## src/rtl/bus_cycle_controller.sv

```systemverilog
// bus_cycle_controller: microcode bus cycle sequencer (IDLE/ADDR/STROBE/END/ERR) with uPC wait-state output.
// Optional STROBE timeout with bus error is built when BUS_TIMEOUT_EN is defined.
module bus_cycle_controller (
    input  logic clk4,
    input  logic reset,
    input  logic nmem,
    input  logic nio,
    input  logic nr,
    input  logic nhalt,
    input  logic nwaitext,
    output logic nws,
    output logic nmemreq,
    output logic nioreq,
    output logic nrd,
    output logic nwr,
    output logic busy,
    output logic nbuserr
);
    typedef enum logic [2:0] {IDLE, ADDR, STROBE, END, ERR} state_t;
    state_t state, next;
    logic req, illegal, timeout, busy_q, sp_io, dir_wr, active;
    logic mem_d, io_d, rd_d, wr_d, err_d;
    assign req     = ((!nmem) ^ (!nio)) && nhalt;
    assign illegal = !nmem && !nio && nhalt;
`ifdef BUS_TIMEOUT_EN
    logic [3:0] cnt;
    assign timeout = state == STROBE && !nwaitext && cnt == 4'd15;
    always_ff @(posedge clk4) begin
        if (reset || state == ADDR)
            cnt <= 4'd0;
        else if (state == STROBE && !nwaitext)
            cnt <= cnt + 4'd1;
    end
`else
    assign timeout = 1'b0;
`endif
    always_ff @(posedge clk4) begin
        if (reset) begin
            state   <= IDLE;
            sp_io   <= 1'b0;
            dir_wr  <= 1'b0;
            busy_q  <= 1'b0;
            nmemreq <= 1'b1;
            nioreq  <= 1'b1;
            nrd     <= 1'b1;
            nwr     <= 1'b1;
            nbuserr <= 1'b1;
        end else begin
            state   <= next;
            busy_q  <= state != IDLE;
            if (state == IDLE && req) begin
                sp_io  <= !nio;
                dir_wr <= nr;
            end
            nmemreq <= mem_d;
            nioreq  <= io_d;
            nrd     <= rd_d;
            nwr     <= wr_d;
            nbuserr <= err_d;
        end
    end
    always_comb begin
        next = state;
        case (state)
            IDLE:    next = req ? ADDR : illegal ? ERR : IDLE;
            ADDR:    next = STROBE;
            STROBE:  next = (nwaitext || timeout) ? END : STROBE;
            default: next = IDLE;
        endcase
    end
    // Strobes lag the state by one clock; busy also covers that bus-release cycle.
    always_comb begin
        active = state == ADDR || state == STROBE;
        nws    = !((state == IDLE && (req || illegal)) || active);
        mem_d  = !(active && !sp_io);
        io_d   = !(active && sp_io);
        rd_d   = !(state == STROBE && !dir_wr);
        wr_d   = !(state == STROBE && dir_wr);
        err_d  = !(next == ERR || timeout);
        busy   = state != IDLE || busy_q;
    end
endmodule

```

## config.mk

```make
export PLATFORM = asap7
export DESIGN_NAME = bus_cycle_controller
export DESIGN_NICKNAME = d
export VERILOG_FILES = /design/src/rtl/bus_cycle_controller.sv
export SDC_FILE = /design/constraint.sdc
export NUM_CORES = 1
export LEC_CHECK = 0
export ABC_AREA = 0
export BUFFER_PORTS_ARGS = -buffer_cell BUFx2_ASAP7_75t_R
export CAP_MARGIN = 0
export CORE_MARGIN = 2.5
export CORE_UTILIZATION = 40
export CORNER = BC
export CTS_CLUSTER_DIAMETER = 5
export DETAILED_ROUTE_END_ITERATION = 8
export SYNTH_ARGS = -nofsm -noshare
export SYNTH_HDL_FRONTEND = slang
export SYNTH_SLANG_ARGS = --single-unit
```

## constraint.sdc

```tcl
# times in ps, capacitances in fF
create_clock -name clk4 -period 170 [get_ports clk4]
set_input_delay 0 -clock clk4 [delete_from_list [all_inputs] [get_ports clk4]]
set_output_delay 0 -clock clk4 [all_outputs]
set_load 2 [all_outputs]
```

## asap7_excerpts/config.mk

```make
# From asap7/config.mk (excerpt)
# The design's config.mk overrides what is set with ?=.
export DONT_USE_CELLS          = *x1p*_ASAP7* *xp*_ASAP7*
export DONT_USE_CELLS          += SDF* ICG*
export IO_PLACER_H             ?= M4
export IO_PLACER_V             ?= M5
export MIN_ROUTING_LAYER       ?= M2
export MIN_CLK_ROUTING_LAYER   ?= M4
export MAX_ROUTING_LAYER       ?= M7
```

## asap7_excerpts/tech.lef

```lef
# From asap7/lef/asap7_tech_1x_201209.lef (excerpt)
LAYER M1
  TYPE ROUTING ;
  DIRECTION VERTICAL ;
  PITCH 0.036 ;
  WIDTH 0.018 ;
END M1
LAYER M2
  TYPE ROUTING ;
  DIRECTION HORIZONTAL ;
  WIDTH 0.018 ;
  PITCH 0.045 0.036 ;
END M2
LAYER M3
  TYPE ROUTING ;
  DIRECTION VERTICAL ;
  PITCH 0.036 ;
  WIDTH 0.018 ;
END M3
LAYER M4
  TYPE ROUTING ;
  DIRECTION HORIZONTAL ;
  PITCH 0.048 ;
  WIDTH 0.024 ;
END M4
LAYER M5
  TYPE ROUTING ;
  DIRECTION VERTICAL ;
  PITCH 0.048 ;
  WIDTH 0.024 ;
END M5
LAYER M6
  TYPE ROUTING ;
  DIRECTION HORIZONTAL ;
  PITCH 0.064 ;
  WIDTH 0.032 ;
END M6
LAYER M7
  TYPE ROUTING ;
  DIRECTION VERTICAL ;
  PITCH 0.064 ;
  WIDTH 0.032 ;
  TYPE ROUTING ;
  DIRECTION VERTICAL ;
END M7
# From asap7/lef/asap7sc7p5t_28_R_1x_220121a.lef (excerpt)
SITE asap7sc7p5t
  CLASS CORE ;
  SIZE 0.054 BY 0.270 ;
END asap7sc7p5t
```

## asap7_excerpts/setRC.tcl

```tcl
# From asap7/setRC.tcl (excerpt)
# Resistance in kohm and capacitance in fF, per um of wire. Final timing uses extracted values instead.
set_layer_rc -layer M2 -resistance 4.62311E-02 -capacitance 1.84542E-01
set_layer_rc -layer M3 -resistance 3.63251E-02 -capacitance 1.53955E-01
set_layer_rc -layer M4 -resistance 2.03083E-02 -capacitance 1.89434E-01
set_layer_rc -layer M5 -resistance 1.93005E-02 -capacitance 1.71593E-01
set_layer_rc -layer M6 -resistance 1.18619E-02 -capacitance 1.76146E-01
set_layer_rc -layer M7 -resistance 1.25311E-02 -capacitance 1.47030E-01
set_wire_rc -signal -resistance 3.23151E-02 -capacitance 1.73323E-01
set_wire_rc -clock -resistance 5.13971E-02 -capacitance 1.44549E-01
```

## asap7_excerpts/cells.lib

```liberty
/* An excerpt, not the whole library; the values are those that the flow read. It holds, for a
   selection of cell families, the type with the most instances after synthesis of run 1. It also
   covers part of the worst setup path after synthesis of run 1. Delay tables are given for some
   arcs of that path, cut to the rows and columns near its slews and loads. Where several tables fit
   an arc's edges, the slowest sets its delay; tables that set no delay on this path are left out.
   Further tables are examples, with their first few index points only. All files have the units and
   conditions of the first. Everything else is left out. */
/* asap7/lib/NLDM/asap7sc7p5t_AO_RVT_FF_nldm_211120.lib.gz */
library (asap7sc7p5t_AO_RVT_FF_nldm_211120) {
  delay_model : table_lookup;
  capacitive_load_unit (1,ff);
  leakage_power_unit : "1pW";
  time_unit : "1ps";
  voltage_unit : "1V";
  nom_temperature : 0;
  nom_voltage : 0.77;
  operating_conditions (PVT_0P77V_0C) {
    process : 1;
    temperature : 0;
    voltage : 0.77;
  }
  lu_table_template (delay_template_7x7_x1) {
    variable_1 : input_net_transition;
    variable_2 : total_output_net_capacitance;
  }
  cell (AO21x1_ASAP7_75t_R) {
    area : 0.08748;
    pin (Y) {
      direction : output;
      function : "(A1 * A2) + (B)";
      timing () {
        related_pin : "A1";
        timing_sense : positive_unate;
        timing_type : combinational;
        cell_rise (delay_template_7x7_x1) {
          index_1 ("20, 40, 80");
          index_2 ("0.72, 1.44");
          values ( \
            "14.6324, 16.9478", \
            "16.6418, 18.9863", \
            "19.4189, 21.8306" \
          );
        }
      }
    }
    pin (A1) {
      direction : input;
      capacitance : 0.620008;
    }
    pin (A2) {
      direction : input;
      capacitance : 0.634173;
    }
    pin (B) {
      direction : input;
      capacitance : 0.634463;
    }
  }
}
/* asap7/lib/NLDM/asap7sc7p5t_INVBUF_RVT_FF_nldm_220122.lib.gz */
library (asap7sc7p5t_INVBUF_RVT_FF_nldm_211120) {
  cell (INVx1_ASAP7_75t_R) {
    area : 0.04374;
    leakage_power () {
      value : 32.6162;
    }
    pin (Y) {
      direction : output;
      function : "!A";
    }
    pin (A) {
      direction : input;
      capacitance : 0.683716;
    }
  }
}
/* asap7/lib/NLDM/asap7sc7p5t_OA_RVT_FF_nldm_211120.lib.gz */
library (asap7sc7p5t_OA_RVT_FF_nldm_211120) {
  lu_table_template (delay_template_7x7_x1) {
    variable_1 : input_net_transition;
    variable_2 : total_output_net_capacitance;
  }
  cell (OA211x2_ASAP7_75t_R) {
    area : 0.11664;
    pin (Y) {
      direction : output;
      function : "(A1 * B * C) + (A2 * B * C)";
      timing () {
        related_pin : "B";
        timing_sense : positive_unate;
        timing_type : combinational;
        when : "(A1 * !A2 * C)";
        cell_rise (delay_template_7x7_x1) {
          index_1 ("5, 10");
          index_2 ("1.44, 2.88");
          values ( \
            "19.9853, 22.859", \
            "21.0047, 23.8775" \
          );
        }
      }
    }
    pin (A1) {
      direction : input;
      capacitance : 0.541166;
    }
    pin (A2) {
      direction : input;
      capacitance : 0.570419;
    }
    pin (B) {
      direction : input;
      capacitance : 0.437017;
    }
    pin (C) {
      direction : input;
      capacitance : 0.447261;
    }
  }
}
/* asap7/lib/NLDM/asap7sc7p5t_SIMPLE_RVT_FF_nldm_211120.lib.gz */
library (asap7sc7p5t_SIMPLE_RVT_FF_nldm_250407) {
  lu_table_template (delay_template_7x7) {
    variable_1 : input_net_transition;
    variable_2 : total_output_net_capacitance;
  }
  cell (AND4x2_ASAP7_75t_R) {
    area : 0.11664;
    pin (Y) {
      direction : output;
      function : "(A * B * C * D)";
      timing () {
        related_pin : "A";
        timing_sense : positive_unate;
        timing_type : combinational;
        cell_rise (delay_template_7x7) {
          index_1 ("20, 40");
          index_2 ("2.88, 5.76");
          values ( \
            "30.9214, 36.2378", \
            "35.8135, 41.1713" \
          );
        }
      }
    }
    pin (A) {
      direction : input;
      capacitance : 0.656848;
    }
    pin (B) {
      direction : input;
      capacitance : 0.613642;
    }
    pin (C) {
      direction : input;
      capacitance : 0.611367;
    }
    pin (D) {
      direction : input;
      capacitance : 0.629098;
    }
  }
  cell (NAND2x1_ASAP7_75t_R) {
    area : 0.08748;
    cell_leakage_power : 73.0228;
    leakage_power () {
      value : 73.0228;
    }
    pin (Y) {
      direction : output;
      function : "(!A) + (!B)";
    }
    pin (A) {
      direction : input;
      capacitance : 1.07898;
    }
    pin (B) {
      direction : input;
      capacitance : 1.08055;
    }
  }
}
/* asap7/lib/NLDM/asap7sc7p5t_SEQ_RVT_FF_nldm_220123.lib */
library (asap7sc7p5t_SEQ_RVT_FF_nldm_220123) {
  lu_table_template (delay_template_7x7) {
    variable_1 : input_net_transition;
    variable_2 : total_output_net_capacitance;
  }
  power_lut_template (passive_power_template_7x1) {
    variable_1 : input_transition_time;
  }
  cell (DFFHQNx1_ASAP7_75t_R) {
    area : 0.2916;
    leakage_power () {
      value : 150.698;
    }
    pin (QN) {
      direction : output;
      function : "IQN";
      timing () {
        related_pin : "CLK";
        timing_sense : non_unate;
        timing_type : rising_edge;
        cell_rise (delay_template_7x7) {
          index_1 ("5, 10, 20");
          index_2 ("2.88, 5.76, 11.52");
          values ( \
            "42.5329, 51.6495, 67.6078", \
            "44.0722, 53.2093, 69.1807", \
            "46.6707, 55.7888, 71.7458" \
          );
        }
      }
    }
    pin (CLK) {
      direction : input;
      capacitance : 0.52201;
      internal_power () {
        when : "(!D * !QN)";
        fall_power (passive_power_template_7x1) {
          index_1 ("5, 10, 20");
          values ( \
            "0.729938, 0.724046, 0.718802" \
          );
        }
      }
    }
    pin (D) {
      direction : input;
      capacitance : 0.62135;
    }
    ff (IQN,IQNN) {
      clocked_on : "CLK";
      next_state : "!D";
    }
  }
}
```

# Yosys cells after proc, flatten, opt, wreduce, memory -nomap -nowiden
# Cells that the tools add are included.
op_classes:
  addsub: 0
  n_mul: 0
  div_mod_pow: 0
  n_lt_le_gt_ge: 0
  eq_ne: 3
  shift: 0
  n_mux: 4
  bitwise: 1
  n_reduce_logical: 25
ops:
  columns: ["op", "n"]
  rows:
  - ["1-bit zero test", 10]
  - ["1-bit logical AND", 9]
  - ["3-bit one-hot mux with 3 select lines", 1]
  - ["3-bit 2-to-1 mux", 2]
  - ["1-bit logical OR", 4]
  - ["3-bit by 1-bit == test with 1-bit output (second input constant)", 1]
  - ["3-bit by 2-bit == test with 1-bit output (second input constant)", 1]
  - ["3-bit == test (second input constant)", 1]
  - ["3-bit zero test", 1]
  - ["3-bit nonzero test", 1]
  - ["1-bit 2-to-1 mux", 1]
  - ["1-bit bitwise XOR", 1]
totals:
  reg_bits: 11
  latch_bits: 0
  mem_bits_rw: 0
  rom_bits: 0
  in_bits: 7
  out_inout_bits: 7
  mem_count: 0

# Longest topological paths before layout
# Gate-level depths: netlist of run 1.
logic_depth:
  word_depth: 8
  depth_mapped: 4

# Least setup slack after synthesis of run 1
# No wires, ideal clock.
synth_timing:
  kind: "register to register"
  start: "register state[1]"
  end: "register dir_wr"
  arrival_ps: 117.9
  t_required_ps: 154.8
  slack_ps: 36.9
  path_stages_with_launch: 4
  path_buffers: 0
  path_cell_list: "DFFHQNx1 > AND4x2 > AO21x1 > OA211x2"
synth_via:
  elab_chain_cells: 2
synth_lines:
  columns: ["item", "line_no", "rtl"]
  rows:
  - ["from (decl)", "20", "state_t state, next;"]
  - ["from (signal assigned)", "49", "state <= next;"]
  - ["3-bit zero test", "51", "if (state == IDLE && req) begin"]
  - ["1-bit logical AND", "51", null]
  - ["to (signal assigned)", "53", "dir_wr <= nr;"]
  - ["to (decl)", "21", "logic req, illegal, timeout, busy_q, sp_io, dir_wr, active;"]
# No other way between the ends.
# A chain may end at the register's enable or synchronous reset.

# Worst setup path in the final report of run 1
layout_timing:
  start: "register state[0]"
  end: "register state[2]"
layout_via:
  elab_chain_cells: 2
layout_lines:
  columns: ["item", "line_no", "rtl"]
  rows:
  - ["3-bit by 2-bit == test with 1-bit output, or another cell as far along", "64", "case (state)"]
  - ["3-bit one-hot mux with 3 select lines *", "64", null]
# Mark *: on every way between the ends. The rest lies on a longest branch, timed or not.

# Use of the excerpt's cells after synthesis of run 1
synth_cell_usage:
  columns: ["cell", "n", "area_um2"]
  rows:
  - ["DFFHQNx1", 11, 3.208]
  - ["INVx1", 11, 0.481]
  - ["NAND2x1", 7, 0.612]
  - ["AND4x2", 3, 0.350]
  - ["OA211x2", 1, 0.117]
  - ["AO21x1", 1, 0.087]
  - ["types not in the excerpt (10)", 15, 1.633]
  - ["total", 49, 6.488]

# Worst setup path after synthesis of run 1, arc by arc
# No wires, ideal clock.
synth_launch:
  kind: "register to register"
  launch_clk_at_ps: 0.0
synth_path_arcs:
  columns: ["cell", "pins", "edges", "input_slew_ps", "load_fF", "arc_delay_ps"]
  rows:
  - ["DFFHQNx1", "CLK to QN", "rise to rise", 0.0, 5.16, 48.2]
  - ["AND4x2", "A to Y", "rise to rise", 38.7, 3.89, 37.4]
  - ["AO21x1", "A1 to Y", "rise to rise", 20.0, 0.44, 13.7]
  - ["OA211x2", "B to Y", "rise to rise", 6.5, 0.62, 18.7]
synth_path_end:
  arrival_ps: 117.9
  t_required_ps: 154.8
  slack_ps: 36.9

==> flow_metrics.tcl, run 1 <==
set metrics [dict create \
    dp_hpwl_um 93.1 \
    clkPwrFrac_pct 28.3 \
    synthAdderAreaFrac_pct 0 \
    routedWlPerCell_um 1.12 \
    layout_min_cycle_time_ps 147 \
    initialDrtViolationCount 33 \
    grt_pass1_wl_um 184 \
    path_class "reg -> reg" \
    synthArstFlopShare_pct 0 \
    multiInputGateArea_um2 2.62 \
    crit_slowest_cell "DFFHQNx1" \
    dp_cells 89 \
    end_kind "flop" \
    clk_pin_slew_ps 15 \
    worst_slew_pin_slew_ps 42.6 \
    synthTopCellsByArea "DFFHQNx1 (49%), NAND2x1 (9.4%), INVx1 (7.4%)" \
    critPathMostFrequentCell "AND4x2" \
    drc_errors 0 \
    min_path_type "in -> reg" \
    htree_levels 1 \
    max-cap-violations 0 \
    finalCritPeriodShare_pct 86.5 \
    gp_congestion 0.476 \
    nNetsFinal 80 \
    first_global_vias 410 \
    synth_comb_area_leader "simple AND/OR/NAND/NOR gates" \
    setup_viol 0 \
    register_area_um2 3.21 \
    final_layout_size_suffix_gt1_share_pct 48.6 \
    grt_max_degree 8 \
    grt_usage_pct 1.88 \
    portBuffers 13 \
    fillers 89 \
    routed_wl_um 112 \
    setup_ws_ps 23.0 \
    ys_ff_latch 11 \
    clock_latency_ps 29 \
    synth_cells 49 \
    p_switching_mw 0.0599 \
    synth-xor-area-share_pct 4.94 \
    start_kind "flop" \
    max_freq_ghz 6.80 \
    rsz0062_at_grt "false" \
    setup_tns_ps 0 \
    power_frac_comb_pct 20.9 \
    cts_tree "done" \
    hold_ws_ps 0.448 \
    dr.pass1.iters 2 \
    swShare_pct 26.7 \
    dieArea_um2 81.5 \
    hold_violations 0 \
    cts_buffers 3 \
    core_area_um2 14.9 \
    core.rowCount 14 \
    antenna_cells 0 \
    drv_slew 0 \
    root_buffer "BUFx2" \
    synthFlopType "DFFHQNx1" \
    cpPeakStageDelay_ps 54 \
    fp.dieH_um 9.03 \
    crit_chain "AND4x2 -> AND4x2 -> BUFx2" \
    stdcell_count 100 \
    start_util_pct 43.5 \
    finish.utilization_pct 60.2 \
    yosys_warnings 1 \
    synth_area_um2 6.49 \
    peakVddDrop_mv 5.85 \
    yosysTopAreaCellShare_pct 49.4 \
    ys_types 16 \
    max_slew_margin_pct 86.7 \
    arrival_ps 169 \
    yosys.area_share.simple_pct 20.7 \
    leakage_nw 5.41 \
    p_int_mw 0.164 \
    via_per_inst 4.45 \
    syn_to_final_growth_pct 38.2 \
    postCtsSetupBuffers 0 \
    yosysSeqAreaShare_pct 49.4 \
    required_ps 192 \
    drtAntennaViolNets 0 \
    path_max_fanout 7 \
    cts_resized 0 \
    seq_power_share_pct 50.8 \
    die_w_um 9.03 \
    synth_fp_nets 56 \
    synth_compound_area_share_pct 14.8 \
    clock_skew_ps 1.82 \
    synth_top_area_cell "DFFHQNx1" \
    cts.sinks 11 \
    avgSynthCellArea_um2 0.132 \
    vias 445 \
    gr-total-overflow 0 \
    dp_slack_ps 33.1 \
    ys_top_cells_by_count "DFFHQNx1 (11), INVx1 (11), NAND2x1 (7)" \
    cts_max_path_buffers 2 \
    status "finished, final reports clean" \
    power.density_nw_per_um2 25000 \
    ios 14 \
]
layout by cell type (no fill, tap or decap), drive strengths merged:
cell | Yosys | final
BUF | 1 | 24
INV | 12 | 12
DFFHQN | 11 | 11
NAND2 | 7 | 7
OA21 | 4 | 4
AND4 | 3 | 3
AND3 | 2 | 2
XOR2 | 2 | 2
OAI21 | 1 | 1
NOR2 | 1 | 1
AND5 | 1 | 1
AOI21 | 1 | 1
AO21 | 1 | 1
OA211 | 1 | 1
AO32 | 1 | 1
through the flow:
step | cell area, um^2 | power (mW)
2_1_floorplan | 6.49 | 0.150
3_3_place_gp | 8.16 | 0.162
3_5_place_dp | 8.16 | 0.162
4_1_cts | 8.97 | 0.225
5_1_grt | 8.97 | 0.231
6_report | 8.97 | 0.224
registers in the layout (all words and copies together) (netlist names):
signal   cells
nmemreq      1
busy_q       1
sp_io        1
nioreq       1
nbuserr      1
state        3
nrd          1
nwr          1
dir_wr       1
worst max-delay path, delay by kind of cell (launching register included):
family | cells | cell delay (ps)
buf+inv | 1 | 15
flops | 1 | 54
simple gates | 2 | 70
worst paths after layout:
kind	slack [ps]	depth (start not counted)	start	endpoint
max reg2reg	23	3	state[0]	state[2]
min	0.4	4	reset	busy_q
min reg2reg	35	1	dir_wr	nrd
max	23	3	state[0]	state[2]
kinds of logic after synthesis:
family,Yosys count
compound gates,9
xor+xnor,2
buf+inv,13
flops,11
simple gates,14
power groups by stage:
stage / Clock (mW) / Sequential (mW) / Combinational (mW)
after detailed placement: 0 / 0.117 / 0.0443
final: 0.0634 / 0.114 / 0.0470
after global placement: 0 / 0.117 / 0.0445
after CTS: 0.0638 / 0.114 / 0.0476
after floorplan: 0 / 0.117 / 0.0335
after global routing: 0.0676 / 0.114 / 0.0494
layer usage:
layer | track usage [%] | vias up | routed length (um)
M7 | 0 | - | 0
M6 | 0 | 0 | 0
M5 | 1.09 | 0 | 6
M4 | 2.16 | 8 | 18
M3 | 2.79 | 20 | 45
M2 | 3.48 | 215 | 41
M1 | - | 202 | -
layout make-up:
class / instances / share of cell area [%]
tap: 28 / 9.11
timing repair buffer: 20 / 16.3
inverter: 12 / 6.34
clock buffer: 4 / 3.25
multi-input combinational: 25 / 29.3
sequential: 11 / 35.8
what timing repair did:
| action | in CTS | in global routing |
|---|---|---|
| setup endpoints to repair | 0 | 0 |
| hold endpoints to repair | 5 | 0 |
| hold buffers | 7 | 0 |
Note: power is estimated with default switching activity, not from simulation.
==> inputs of run 2 (changes only) <==
CTS_BUF_LIST = BUFx8_ASAP7_75t_R   (was not set)
==> flow_metrics.tcl, run 2 (synthesis gave the netlist of run 1 again) <==
set metrics [dict create \
    final_cell_mix "BUFx2 (21), INVx1 (12), DFFHQNx1 (11)" \
    critPathMostFrequentCell "AND4x2" \
    required_ps 194 \
    die_w_um 9.03 \
    cts_resized 0 \
    setup_tns_ps 0 \
    nNetsFinal 81 \
    r2r-start "state[1]" \
    first_global_vias 406 \
    largest_reg_flops 3 \
    total_power_mw 0.279 \
    clock_skew_ps 0.811 \
    hold_violations 0 \
    wl_m4_um 17 \
    cts_tree "done" \
    dieArea_um2 81.5 \
    peakVddDrop_mv 8.11 \
    swShare_pct 22.6 \
    route.m3.wl_um 44 \
    via_per_inst 4.45 \
    rr_endpoint "state[2]" \
    drtAntennaViolNets 0 \
    max_slew_margin_pct 86.7 \
    crit_chain "AND4x2 -> AND4x2 -> BUFx2" \
    clkPwrFrac_pct 41.6 \
    rsz0062_at_grt "false" \
    p_int_mw 0.216 \
    cts.sinks 11 \
    path_class "reg -> reg" \
    core_area_um2 14.9 \
    initialDrtViolationCount 37 \
    hold_start "nr" \
    layout_commonest_cell "BUFx2" \
    grt-busiest-layer "M2" \
    cts_buffers 3 \
    ios 14 \
    syn_to_final_growth_pct 43.6 \
    routed_wl_um 111 \
    grt_use_m3_pct 2.79 \
    arrival_ps 171 \
    fp.dieH_um 9.03 \
    start_util_pct 43.5 \
    core.rowCount 14 \
    drc_errors 0 \
    m2_length_um 42 \
    reg2reg_depth 3 \
    worst-r2r-setup-slack_ps 23 \
    power_frac_comb_pct 17.2 \
    gr-usage-m4_pct 2.00 \
    drv_slew 0 \
    dr.pass1.iters 2 \
    cts_max_path_buffers 2 \
    portBuffers 13 \
    max_freq_ghz 6.82 \
    leakage_nw 5.76 \
    gp_congestion 0.476 \
    clk_pin_slew_ps 9 \
    grt_max_degree 8 \
    hold-path-endpoint "dir_wr" \
    clock_latency_ps 32 \
    finalCritPeriodShare_pct 86.2 \
    root_buffer "BUFx8" \
    status "finished, final reports clean" \
    min_path_type "in -> reg" \
    p_switching_mw 0.0630 \
    largest_register "state" \
    final_layout_size_suffix_gt1_share_pct 47.9 \
    worst_slew_pin_slew_ps 42.6 \
    start_kind "flop" \
    finish.utilization_pct 62.5 \
    vias 449 \
    cpPeakStageDelay_ps 52 \
    crit_slowest_cell "DFFHQNx1" \
    end_kind "flop" \
    grt.m2_usage_pct 3.48 \
    setup_viol 0 \
    power.density_nw_per_um2 29900 \
    antenna_cells 0 \
    path_max_fanout 7 \
    grt_usage_pct 1.83 \
    max-cap-violations 0 \
    grt_pass1_wl_um 182 \
    min_path_cells 3 \
    htree_levels 1 \
    gr-total-overflow 0 \
    seq_power_share_pct 41.2 \
    routedWlPerCell_um 1.10 \
    layout_min_cycle_time_ps 147 \
    dp_hpwl_um 93.1 \
]
-- run 2: changes by cell type in the layout (fill, tap and decap cells not counted) --
cell	change
BUFx8	+3
BUFx2	-3
INVx1	+1
-- run 2: worst max-delay path: cells and delay by family (launching register included) --
| family | cells | cell delay (ps) |
|---|---|---|
| and+or+nand+nor | 2 | 71 |
| buffers and inverters | 1 | 15 |
| DFF | 1 | 52 |
-- run 2: layer usage --
| layer | vias up | part of all wire (%) |
|---|---|---|
| M1 | 204 | - |
| M2 | 217 | 38 |
| M3 | 20 | 40 |
| M4 | 8 | 15 |
| M5 | 0 | 5.4 |
| M6 | 0 | 0 |
| M7 | - | 0 |
-- run 2: area by class of cell --
cell class | count | area (um^2)
Multi-Input combinational cell | 25 | 2.62
Timing Repair Buffer | 21 | 1.53
Clock inverter | 1 | 0.0437
Inverter | 12 | 0.569
Clock buffer | 3 | 0.525
Sequential cell | 11 | 3.21
Fill cell | 86 | 5.58
Tap cell | 28 | 0.816
-- run 2: what timing repair did --
action | in CTS | in global routing
hold buffers | 8 | 0
setup buffers | 0 | 0
hold endpoints to repair | 5 | 0
-- run 2: worst max path at each step --
| stage | start | end | slack (ps) | depth (start not counted) |
|---|---|---|---|---|
| 4_1_cts | state[1] | state[2] | 23 | 3 |
| 3_5_place_dp | state[1] | dir_wr | 33 | 3 |
| 2_1_floorplan | state[1] | dir_wr | 37 | 3 |
| 5_1_grt | state[1] | state[2] | 19 | 3 |
| 3_3_place_gp | state[1] | dir_wr | 34 | 3 |
| 6_report | state[1] | state[2] | 23 | 3 |
-- run 2: metrics by stage --
| stage | cells | area [um^2] | worst slack [ps] | hold slack [ps] |
|---|---|---|---|---|
| 2_1_floorplan | 49 | 6.49 | 36.9 | -3.60 |
| 3_3_place_gp | 89 | 8.16 | 33.6 | 10.2 |
| 3_5_place_dp | 89 | 8.16 | 33.1 | 10.4 |
| 4_1_cts | 101 | 9.32 | 23.1 | 0.408 |
| 5_1_grt | 101 | 9.32 | 19.4 | 0.743 |
| 6_report | 101 | 9.32 | 23.4 | 0.621 |
-- run 2: power groups by stage --
stage / sequential, mW / clock, mW / combinational (mW)
detailed placement: 0.117 / 0 / 0.0443
floorplan: 0.117 / 0 / 0.0335
global placement: 0.117 / 0 / 0.0445
global route: 0.116 / 0.120 / 0.0503
CTS: 0.115 / 0.116 / 0.0485
finish: 0.115 / 0.116 / 0.0479
==> inputs of run 3 (changes only) <==
CELL_PAD_IN_SITES_DETAIL_PLACEMENT = 2   (was not set)
CELL_PAD_IN_SITES_GLOBAL_PLACEMENT = 2   (was not set)
CORE_UTILIZATION = 33   (was 40)
PLACE_DENSITY_LB_ADDON = 0.1   (was not set)
==> flow_metrics.tcl, run 3 (synthesis gave the netlist of run 1 again) <==
set metrics [dict create \
    power.density_nw_per_um2 29900 \
    dp_cells 91 \
    path_max_fanout 7 \
    leakage_nw 5.76 \
    max-cap-violations 0 \
    portBuffers 13 \
    cts.sinks 11 \
    syn_to_final_growth_pct 44.5 \
    grt_pass1_wl_um 236 \
    initialDrtViolationCount 8 \
    core.rowCount 15 \
    rsz0062_at_grt "false" \
    antenna_cells 0 \
    first_global_vias 534 \
    clkPwrFrac_pct 41.7 \
    start_kind "flop" \
    p_switching_mw 0.0644 \
    nNetsFinal 81 \
    worst_slew_pin_slew_ps 43.2 \
    min_path_cells 3 \
    p_int_mw 0.216 \
    drtAntennaViolNets 0 \
    drc_errors 0 \
    start_util_pct 36.6 \
    largest_reg_flops 3 \
    htree_levels 1 \
    final_cell_mix "BUFx2 (21), INVx1 (12), DFFHQNx1 (11)" \
    core_area_um2 17.7 \
    min_path_type "in -> reg" \
    ios 14 \
    layout_commonest_cell "BUFx2" \
    dieArea_um2 89.0 \
    root_buffer "BUFx8" \
    dr.pass1.iters 2 \
    power_frac_comb_pct 17.2 \
    setup_tns_ps 0 \
    max_slew_margin_pct 86.5 \
    cts_max_path_buffers 2 \
    via_per_inst 4.51 \
    grt_max_degree 8 \
    setup_viol 0 \
    end_kind "flop" \
    required_ps 194 \
    gr-total-overflow 0 \
    layout_min_cycle_time_ps 149 \
    drv_slew 0 \
    final_layout_size_suffix_gt1_share_pct 47.9 \
    reg2reg_depth 3 \
    cts_tree "done" \
    routedWlPerCell_um 1.38 \
    status "finished, final reports clean" \
    arrival_ps 172 \
    grt_usage_pct 2.23 \
    clk_pin_slew_ps 9 \
    clock_skew_ps 0.873 \
    routed_wl_um 142 \
    vias 465 \
    largest_register "state" \
    fp.dieH_um 9.43 \
    clock_latency_ps 32 \
    max_freq_ghz 6.73 \
    gp_congestion 0.461 \
    hold_violations 0 \
    seq_power_share_pct 41.0 \
    finalCritPeriodShare_pct 87.4 \
    dp_slack_ps 31.6 \
    setup_ws_ps 21.5 \
    dp_hpwl_um 109 \
    stdcell_count 103 \
    cts_buffers 3 \
    peakVddDrop_mv 6.40 \
    swShare_pct 23.0 \
    die_w_um 9.43 \
    path_class "reg -> reg" \
]
[run 3: final timing paths]
kind                  from       end  slack (ps)
setup / recovery  state[0]  state[2]          21
hold reg to reg     dir_wr       nrd          35
hold / removal          nr    dir_wr         0.7
setup reg to reg  state[0]  state[2]          21
[run 3: repair_timing]
| action | 4_1_cts | 5_1_grt |
|---|---|---|
| hold buffers | 8 | 0 |
| setup buffers | 0 | 0 |
| hold endpoints to repair | 5 | 0 |
| resized for setup | 0 | 0 |
| endpoints found under the setup margin | 0 | 0 |
[run 3: per-stage QoR]
| stage | utilization [%] | instance area [um^2] | power [mW] | hold WS, ps |
|---|---|---|---|---|
| 2_1_floorplan | - | 6.49 | 0.150 | -3.60 |
| 3_3_place_gp | 46.4 | 8.22 | 0.162 | 10.5 |
| 3_5_place_dp | 46.4 | 8.22 | 0.162 | 10.9 |
| 4_1_cts | 52.9 | 9.37 | 0.282 | 0.358 |
| 5_1_grt | 52.9 | 9.37 | 0.289 | 0.942 |
| 6_report | 52.9 | 9.37 | 0.280 | 0.658 |
[run 3: worst max-delay path, cell delays in order (launching register included)]
cell and delay [ps]:
DFFHQNx1 53, AND4x2 39, AND4x2 32, BUFx2 16
[run 3: power by group through the flow]
stage | Combinational [mW] | Sequential, mW | Clock, mW
after global placement | 0.0447 | 0.117 | 0
after global routing | 0.0514 | 0.116 | 0.122
after floorplan | 0.0335 | 0.117 | 0
final | 0.0483 | 0.115 | 0.117
after CTS | 0.0491 | 0.115 | 0.118
after detailed placement | 0.0448 | 0.118 | 0
[run 3: per-layer routing]
layer / wire length, um / GRT usage (%)
M7: 0 / 0
M6: 0 / 0
M5: 12 / 1.75
M4: 25 / 2.42
M3: 56 / 3.62
M2: 47 / 3.47
[run 3: layout make-up]
class,instances,area [um^2]
Clock buffer,3,0.525
Timing Repair Buffer,21,1.53
Fill cell,137,8.34
Tap cell,30,0.875
Clock inverter,1,0.0437
Inverter,12,0.569
Sequential cell,11,3.21
Multi-Input combinational cell,25,2.62
